[config.mk]
export PLATFORM = ihp-sg13g2
export DESIGN_NAME = scan_decoder
export DESIGN_NICKNAME = d
export VERILOG_FILES = /design/src/rtl/scan_decoder.sv
export SDC_FILE = /design/constraint.sdc
export NUM_CORES = 1
export LEC_CHECK = 0
export BUFFER_PORTS_ARGS = -buffer_cell sg13g2_buf_2
export CORE_UTILIZATION = 56
export CTS_BUF_LIST = sg13g2_buf_16
export DETAILED_ROUTE_END_ITERATION = 6
export PLACE_DENSITY = 0.82
export SLEW_MARGIN = 20
export SYNTH_ARGS = -nofsm -noshare
export SYNTH_HDL_FRONTEND = slang
export SYNTH_SLANG_ARGS = --single-unit
export TNS_END_PERCENT = 1
[constraint.sdc]
create_clock -name clk -period 1.6 [get_ports clk]
set_clock_uncertainty 0.15 [all_clocks]
set_input_delay 0.08 -clock clk [delete_from_list [all_inputs] [get_ports clk]]
set_output_delay 0.08 -clock clk [all_outputs]
set_load 0.01 [all_outputs]
[src/rtl/scan_decoder.sv]
// scan_decoder: registered one-hot decoder with DIRECT decode and SCAN sweep modes; ports clk, rst_n, en, mode, in_valid, in, dwell -> op, idx, wrap, busy; SCAN_DECODER_BLANK_EN adds a blank cycle after each scan slot
module scan_decoder #(
  parameter int IN_W = 4,
  parameter int DWELL_W = 8,
  localparam int OUT_W = 1 << IN_W
) (
  input  logic               clk,
  input  logic               rst_n,
  input  logic               en,
  input  logic               mode,
  input  logic               in_valid,
  input  logic [IN_W-1:0]    in,
  input  logic [DWELL_W-1:0] dwell,
  output logic [OUT_W-1:0]   op,
  output logic [IN_W-1:0]    idx,
  output logic               wrap,
  output logic               busy
);
`ifdef SCAN_DECODER_BLANK_EN
  localparam bit BLANK = 1'b1;
`else
  localparam bit BLANK = 1'b0;
`endif
  typedef enum logic [1:0] {IDLE, DIRECT, SCAN} state_t;
  state_t state, state_n;
  logic [DWELL_W-1:0] cnt, cnt_n, dw_s, dw_s_n;
  logic [OUT_W-1:0] op_n;
  logic [IN_W-1:0] idx_n;
  logic wrap_n, blank, blank_n, slot_end, advance;
  always_comb begin
    state_n = !en ? IDLE : mode ? SCAN : DIRECT;
    slot_end = !blank && cnt == dw_s;
    advance = blank || (slot_end && !BLANK);
    op_n = op;
    idx_n = idx;
    wrap_n = 1'b0;
    cnt_n = cnt;
    dw_s_n = dw_s;
    blank_n = 1'b0;
    case (state_n)
      DIRECT: begin
        cnt_n = '0;
        if (in_valid) begin
          op_n = OUT_W'(1) << in;
          idx_n = in;
        end
      end
      SCAN: begin
        if (state != SCAN) begin
          op_n = OUT_W'(1);
          idx_n = '0;
          cnt_n = '0;
          dw_s_n = dwell;
        end else if (advance) begin
          idx_n = idx + 1'b1;
          op_n = OUT_W'(1) << (idx + 1'b1);
          wrap_n = &idx;
          cnt_n = '0;
          dw_s_n = dwell;
        end else if (slot_end) begin
          blank_n = 1'b1;
          op_n = '0;
          cnt_n = '0;
        end else begin
          cnt_n = cnt + 1'b1;
        end
      end
      default: begin
        op_n = '0;
        cnt_n = '0;
      end
    endcase
  end
  always_ff @(posedge clk or negedge rst_n) begin
    if (!rst_n) begin
      state <= IDLE;
      op <= '0;
      idx <= '0;
      wrap <= 1'b0;
      busy <= 1'b0;
      cnt <= '0;
      dw_s <= '0;
      blank <= 1'b0;
    end else begin
      state <= state_n;
      op <= op_n;
      idx <= idx_n;
      wrap <= wrap_n;
      busy <= state_n == SCAN;
      cnt <= cnt_n;
      dw_s <= dw_s_n;
      blank <= blank_n;
    end
  end
endmodule

Word level (Yosys, flattened, before mapping)
Index checks and enable logic that the tools add are counted.

cells by class
  shift operators = 2
  $add $sub $neg = 2
  reduce and logical (&&, ||, !) cells = 9
  multiplexer cells = 24
  equal/unequal tests = 7

operators with widths
  operator                                                             count
  16-bit 2-to-1 mux                                                    4
  8-bit 2-to-1 mux                                                     6
  16-bit one-hot mux with 2 select lines                               1
  1-bit by 4-bit << shifter with 16-bit output (first input constant)  2
  4-bit 2-to-1 mux                                                     3
  8-bit by 1-bit adder with 8-bit output (second input constant)       1
  8-bit == test                                                        1
  4-bit one-hot mux with 2 select lines                                1
  1-bit 2-to-1 mux                                                     7
  4-bit by 1-bit adder with 4-bit output (second input constant)       1
  2-bit 2-to-1 mux                                                     2
  2-bit != test (second input constant)                                2
  4-bit != test (second input constant)                                1
  2-bit AND reduction                                                  2
  4-bit AND reduction                                                  1
  2-bit nonzero test                                                   2
  3-bit != test (second input constant)                                1
  3-bit AND reduction                                                  1
  2-bit by 1-bit == test with 1-bit output (second input constant)     1
  2-bit == test (second input constant)                                1
  1-bit logical AND                                                    1
  1-bit zero test                                                      1
  1-bit logical OR                                                     1

word-level totals
  logic and storage cells = 52
  input bits = 17
  flip-flop bits (word level) = 41
  output and inout port bits = 22

Depth between registers and ports, before layout
Gate-level depths: netlist of the first run.

  depth after elaboration = 6
  gate-level depth with buffers = 6
  depth with buffers taken out = 6

Worst setup path after synthesis of the first run
OpenSTA, ideal clock, no wires.

  path kind = register to register
  start = reg cnt[1]
  end = reg op[10]
  cell stages (with the launch flop) = 7
  library setup time = 122 ps
  slack = 186 ps
  data required time = 1,328 ps
  period minus slack after synthesis = 1,414 ps
  arrival = 1,142 ps
  path buffers = 1
  path through = dfrbpq_1 > xor2_1 > nor4_2 > a21oi_2 > a21oi_2 > buf_8 > mux2_1

between the ends
  word-level cells in the longest chain between the ends = 6
  elaborated cells between the ends (all ways) = 8
  classes of those cells = 2 x eq/ne; 3 x mux; 3 x reduce/logical

ends and longest elaborated chain
  element                                 RTL line  text
  from (decl)                             26        logic [DWELL_W-1:0] cnt, cnt_n, dw_s, dw_s_n;
  from (signal assigned)                  90        cnt <= cnt_n;
  8-bit == test (*)                       32        slot_end = !blank && cnt == dw_s;
  1-bit logical AND (*)                   32
  1-bit logical OR                        33        advance = blank || (slot_end && !BLANK);
  16-bit 2-to-1 mux                       54        end else if (advance) begin
  16-bit 2-to-1 mux                       49        if (state != SCAN) begin
  16-bit one-hot mux with 2 select lines  40        case (state_n)
  to (signal assigned)                    86        op <= op_n;
  to (decl)                               14        output logic [OUT_W-1:0] op,

Mark *: on every way between the ends. The rest lies on a longest branch, timed or not.
A chain may end at the register's enable or synchronous reset.

Worst setup path after layout of the first run
  start = reg cnt[1]
  end = reg op[11]

Same word-level chain as after synthesis.

==> results of run 1 <==
[cells in the final DEF (no fill, tap or decap), types with 3 or more instances in the layout]
master | netlist | routed
nand4_1 | 4 | 4
buf_1 | 4 | 14
a21oi_1 | 3 | 3
nand2b_1 | 3 | 3
nor3_1 | 6 | 6
inv_1 | 5 | 6
xor2_1 | 12 | 12
mux2_2 | 6 | 6
nand3_1 | 14 | 14
xnor2_1 | 3 | 3
and2_1 | 3 | 3
nor2b_1 | 5 | 5
buf_16 | 0 | 9
nor2_1 | 17 | 17
dlygate4sd3_1 | 0 | 8
nand2_1 | 25 | 25
buf_2 | 0 | 41
o21ai_1 | 22 | 22
mux2_1 | 20 | 20
dfrbpq_1 | 39 | 39
[cell families (layout without fill, tap and decap cells)]
family | after synthesis | count (layout) | synth area share
AND/OR/NAND/NOR | 85 | 85 | 0.197
buffers and inverters | 11 | 81 | 0.0252
AO/OA/AOI/OAI | 31 | 31 | 0.0813
flip-flops | 39 | 39 | 0.509
multiplexers | 26 | 26 | 0.129
XOR/XNOR | 15 | 15 | 0.0581
[power groups by stage]
stage	Sequential, mW	Combinational [mW]	Clock, mW
6_report	1.43	0.238	1.12
2_1_floorplan	1.42	0.137	0
3_3_place_gp	1.43	0.219	0
5_1_grt	1.43	0.260	1.17
3_5_place_dp	1.43	0.222	0
4_1_cts	1.43	0.237	1.13
[state kept, by name, indices dropped and copies added, names as in the netlist]
| signal | cells |
|---|---|
| dw_s | 8 |
| wrap | 1 |
| idx | 4 |
| cnt | 8 |
| state | 1 |
| busy | 1 |
| op | 16 |
[final cells by class]
class                   instances  area share
flip-flops and latches         39       0.401
multi-input cells             157       0.366
repair buffers                 66       0.140
clock buffers                   9      0.0857
inverters                       5     0.00571
clock inverters                 1     0.00114
[routing by layer]
metal   track usage  vias to the layer above
Metal1            -                      889
Metal2        0.185                      784
Metal3        0.121                       45
Metal4            0                        0
Metal5            0                        -
[metrics by stage]
step	worst slack, ns	std cells	hold WS [ns]
CTS	0.139	277	0.00423
detailed placement	0.149	259	0.119
global route	0.0342	277	0.0150
global placement	0.190	259	0.119
floorplan	0.186	207	0.0270
finish	0.127	277	0.0147
[worst max-delay path: cells and delay by family, from the launching register on]
kind,cells,cell delay [ns]
AO/OA/AOI/OAI,1,0.13
XOR/XNOR,1,0.13
buffers and inverters,2,0.28
flip-flops,1,0.21
multiplexers,1,0.12
AND/OR/NAND/NOR,2,0.33
[path summary, 6_finish.rpt]
path                       depth (start not counted)  endpoint  slack, ns
max reg2reg                                        7    op[11]       0.13
max                                                7    op[11]       0.13
min reg2reg                                        1     op[6]       0.16
max in group asynchronous                          3    cnt[3]       0.88
min in group clk                                   3  state[0]       0.02
min                                                1      busy       0.01
==> flow_summary_export.csv, run 1 <==
group,metric,value,unit
timing,fin_setup_tns,0,ns
timing,drv_fanout,0,
floorplan,io_pins,39,
status,status,"finished, final reports clean",
layout,nets,295,
layout,syn_to_final_growth,27.0,%
worst_setup_path,setup.worst_path.class,"reg -> reg",
global_routing,grt_max_degree,9,
clock_tree,cts_setup_buffers,0,
placement,place_area,4220,sq um
synthesis,postSynthCellCount,207,
synthesis,syn_avg_cell_area,18.1,sq um
global_routing,antenna_found_initial,0,
synthesis,syn_area,3750,sq um
clock_tree,tritoncts,"done",
timing,fin_crit,1.47,ns
layout,multi_input_area,1750,sq um
worst_setup_path,worstReg2RegStart,"cnt[1]",
floorplan,dieArea,13700,sq um
pwr,power_frac_comb,0.086,
placement,dp_hpwl,5150,um
layout,fin_util,0.740,
synthesis,yosysMostFrequentCell,"dfrbpq_1",
timing,setup_violations,0,
synthesis,synth_nets,224,
worst_setup_path,max_stage_delay,0.21,ns
floorplan,core_area,6440,sq um
layout,drive_above_1_share,0.235,
clock_tree,cts_resized,0,
route,drtAntennaViolNets,0,
route,drt-initial-drc-count,65,
floorplan,rows,21,
timing,rsz0062_at_grt,"no",
pwr,seqPwrFrac,0.512,
route,avgRoutedWirePerCell,25.5,um
layout,antennaDiodeCount,0,
floorplan,initial_utilization,0.582,
route,metal4_length,256,um
clock_tree,cts_buffers,9,
worst_setup_path,required,1.49,ns
route,wl_metal2,3480,um
synthesis,synth_area_leaders,"dfrbpq_1 (51%), mux2_1 (9.7%), o21ai_1 (5.3%)",
clock_tree,postCtsHoldBufs,8,
layout,fillers,288,
global_routing,grt_usage,0.0743,
worst_setup_path,crit_chain,"xor2_1, nor4_2, buf_1, nand2_2, buf_4, o21ai_1, mux2_1",
timing,fmax,679,MHz
synthesis,synth_cell_types,29,
pwr,power_frac_clock,0.403,
placement,io_buffer_count,38,
job,cap_viol_max_count,0,
global_routing,grt_pass1_wl,11500,um
synthesis,ys.flop_type,"dfrbpq_1",
worst_setup_path,arrival,1.36,ns
floorplan,die_x,117,um
worst_setup_path,endpoint_kind,"register",
pwr,swShare,0.165,
clock_tree,clk_pin_slew,0.02,ns
clock_tree,htree_levels,3,
clock_tree,clk_path_buf_depth,2,
route,routed_via_density,6.20,
pwr,power_density,585,nW/um^2
route,dr_wl_metal3,3320,um
layout,ff_latch_area,1910,sq um
timing,maxSlewViolCount,0,
synthesis,ys_seq_elements,39,
layout,final_area,4760,sq um
synthesis,synth_common_cells,"dfrbpq_1 (39), nand2_1 (25), o21ai_1 (22)",
route,first_pass_iters,4,
floorplan,fp.dieH,117,um
route,dr_total_vias,1718,
global_routing,grt_pass1_vias,1870,
placement,gp_congestion,0.482,
clock_tree,clk_latency,0.16,ns
route,drc,0,
timing,max_slew.worst_pin.slew,0.335,ns
timing,timing.slew.headroom,0.867,
pwr,p_sw,0.460,mW
worst_setup_path,crit_fanout,8,
pwr,ir_drop,7.90,mV
pwr,power,2.79,mW
global_routing,gr-total-overflow,0,
synthesis,yosysSeqAreaShare,0.509,
synthesis,yosys_warnings,1,
clock_tree,cts_root_buffer,"buf_16",
pwr,leakage,140,nW
route,drt_wl_total,7060,um
synthesis,synth_area_leader_cell,"dfrbpq_1",
clock_tree,cts.sink_count,39,
timing,fin_crit_sh,0.920,
worst_setup_path,critPathSlowestCell,"dfrbpq_1",
pwr,p_int,2.33,mW
route,highest_layer,"Metal4",
worst_setup_path,critPathLaunch,"cnt[1]",
timing,hold_violations,0,
synthesis,synth_top_area_frac,0.509,
worst_setup_path,cp-start-kind,"register",
floorplan,num_tap_cells,0,
hold_path,hold_path.class,"in -> async",
No activity file was read; power rests on OpenSTA's default activity.
==> inputs of run 2 (changes only) <==
- HOLD_SLACK_MARGIN: unset -> 0.03
==> run 2 against run 1 <==
- clock power hardly changed
- sequential cell count stayed put
- sequential share of layout area is 0.53 points lower
- cell count is 1.1% higher
- non-clock buffer count is 3 higher
- wire length is 1.2% higher
- register-to-register slack hardly changed
- via count is 0.87% higher
- largest power group unchanged
- critical path type is now in -> reg
==> flow_summary_export.csv, run 2 (same netlist as run 1, synthesis figures left out) <==
group,metric,value,unit
pwr,p_sw,0.460,mW
layout,fillers,281,
job,cap_viol_max_count,0,
placement,post-place-cells,259,
pwr,ir_drop,7.71,mV
layout,reg_top3,"op x16, cnt x8, dw_s x8",
worst_setup_path,cp-start-kind,"input port",
timing,timing.slew.headroom,0.874,
clock_tree,cts_root_buffer,"buf_16",
route,routed_via_density,6.19,
pwr,swShare,0.165,
floorplan,io_pins,39,
global_routing,antenna_found_initial,0,
pwr,power_density,578,nW/um^2
layout,drive_above_1_share,0.239,
floorplan,fp.dieH,117,um
layout,syn_to_final_growth,28.7,%
route,drc,0,
status,status,"finished, final reports clean",
clock_tree,cts_buffers,9,
route,drt-initial-drc-count,75,
timing,setup_violations,0,
pwr,power_frac_clock,0.401,
worst_setup_path,crit_fanout,6,
pwr,seqPwrFrac,0.511,
pwr,power_frac_comb,0.088,
timing,fin_crit_sh,0.985,
route,first_pass_iters,4,
route,dr_total_vias,1733,
layout,largest_reg_flops,16,
clock_tree,clk_path_buf_depth,2,
timing,fin_setup_tns,0,ns
timing,fmax,635,MHz
route,avgRoutedWirePerCell,25.5,um
global_routing,grt_usage,0.0747,
layout,nets,298,
floorplan,core_area,6440,sq um
timing,holdWs,0.0658,ns
floorplan,dieArea,13700,sq um
global_routing,grt_pass1_wl,11600,um
pwr,power,2.79,mW
worst_setup_path,setup.worst_path.class,"in -> reg",
global_routing,grt_max_degree,9,
global_routing,grt_pass1_vias,1894,
floorplan,die_x,117,um
placement,place_area,4220,sq um
timing,fin_crit,1.58,ns
hold_path,hold_path.class,"in -> reg",
floorplan,initial_utilization,0.582,
floorplan,rows,21,
layout,largest-register,"op",
worst_setup_path,arrival,1.47,ns
layout,final_area,4830,sq um
route,drtAntennaViolNets,0,
layout,mostFrequentLayoutCell,"buf_2",
placement,dp_hpwl,5150,um
clock_tree,cts.sink_count,39,
pwr,leakage,137,nW
worst_setup_path,required,1.49,ns
clock_tree,tritoncts,"done",
timing,maxSlewViolCount,0,
placement,gp_congestion,0.482,
layout,layout_common_cells,"buf_2 (41), dfrbpq_1 (39), nand2_1 (25), o21ai_1 (22), mux2_1 (20)",
global_routing,gr-total-overflow,0,
pwr,p_int,2.33,mW
timing,hold_violations,0,
worst_setup_path,endpoint_kind,"register",
layout,stdcell_count,280,
worst_setup_path,ff2ff_setup_slack,0.13,ns
clock_tree,clk_pin_slew,0.02,ns
placement,io_buffer_count,38,
clock_tree,htree_levels,3,
layout,antennaDiodeCount,0,
route,drt_wl_total,7140,um
timing,drv_fanout,0,
clock_tree,clk_latency,0.16,ns
timing,rsz0062_at_grt,"yes",
floorplan,num_tap_cells,0,
timing,max_slew.worst_pin.slew,0.315,ns
-- run 2: worst max-delay path, cell delays in order --
cell,delay (ns)
dlygate4sd3_1,0.35
buf_2,0.09
nand2_1,0.17
buf_1,0.16
nor3_1,0.23
nand2_1,0.14
o21ai_1,0.12
mux2_2,0.12
-- run 2: final cells by class --
class / count / area (sq um) / area share
Timing Repair Buffer: 69 / 715 / 0.148
Inverter: 5 / 27.2 / 0.00564
Multi-Input combinational cell: 157 / 1760 / 0.365
Clock inverter: 1 / 5.44 / 0.00113
Sequential cell: 39 / 1910 / 0.396
Clock buffer: 9 / 408 / 0.0846
-- run 2: power groups by stage --
stage	logic, mW	registers [mW]	clock network [mW]
2_1_floorplan	0.137	1.42	0
3_3_place_gp	0.219	1.43	0
3_5_place_dp	0.222	1.43	0
4_1_cts	0.242	1.43	1.13
5_1_grt	0.266	1.43	1.17
6_report	0.245	1.43	1.12
-- run 2: per-layer routing --
metal	share of wire	vias to the layer above	global-route usage	wire length (um)
Metal5	0.00014	-	0	1
Metal3	0.47	55	0.122	3360
Metal2	0.49	780	0.185	3530
Metal4	0.034	2	0	246
Metal1	-	896	-	-
-- run 2: timing repair --
item,in CTS,in global routing
setup buffers,0,0
endpoints found under the hold margin,15,0
gates resized for setup,0,2
hold buffers,11,0
endpoints found under the setup margin,0,2
-- run 2: metrics by stage --
step / setup WS (ns) / util
after floorplan: 0.186 / -
after global placement: 0.190 / 0.655
after detailed placement: 0.149 / 0.655
after CTS: 0.0676 / 0.747
after global routing: -0.0430 / 0.750
final: 0.0242 / 0.750
-- run 2: final timing paths --
check | depth (start not counted) | start | end
max | 8 | en | op[0]
min | 3 | mode | state[0]
max reg2reg | 7 | cnt[1] | op[11]
min reg2reg | 1 | op[6] | op[6]
max in group asynchronous | 4 | rst_n | cnt[3]
min in group asynchronous | 2 | rst_n | wrap
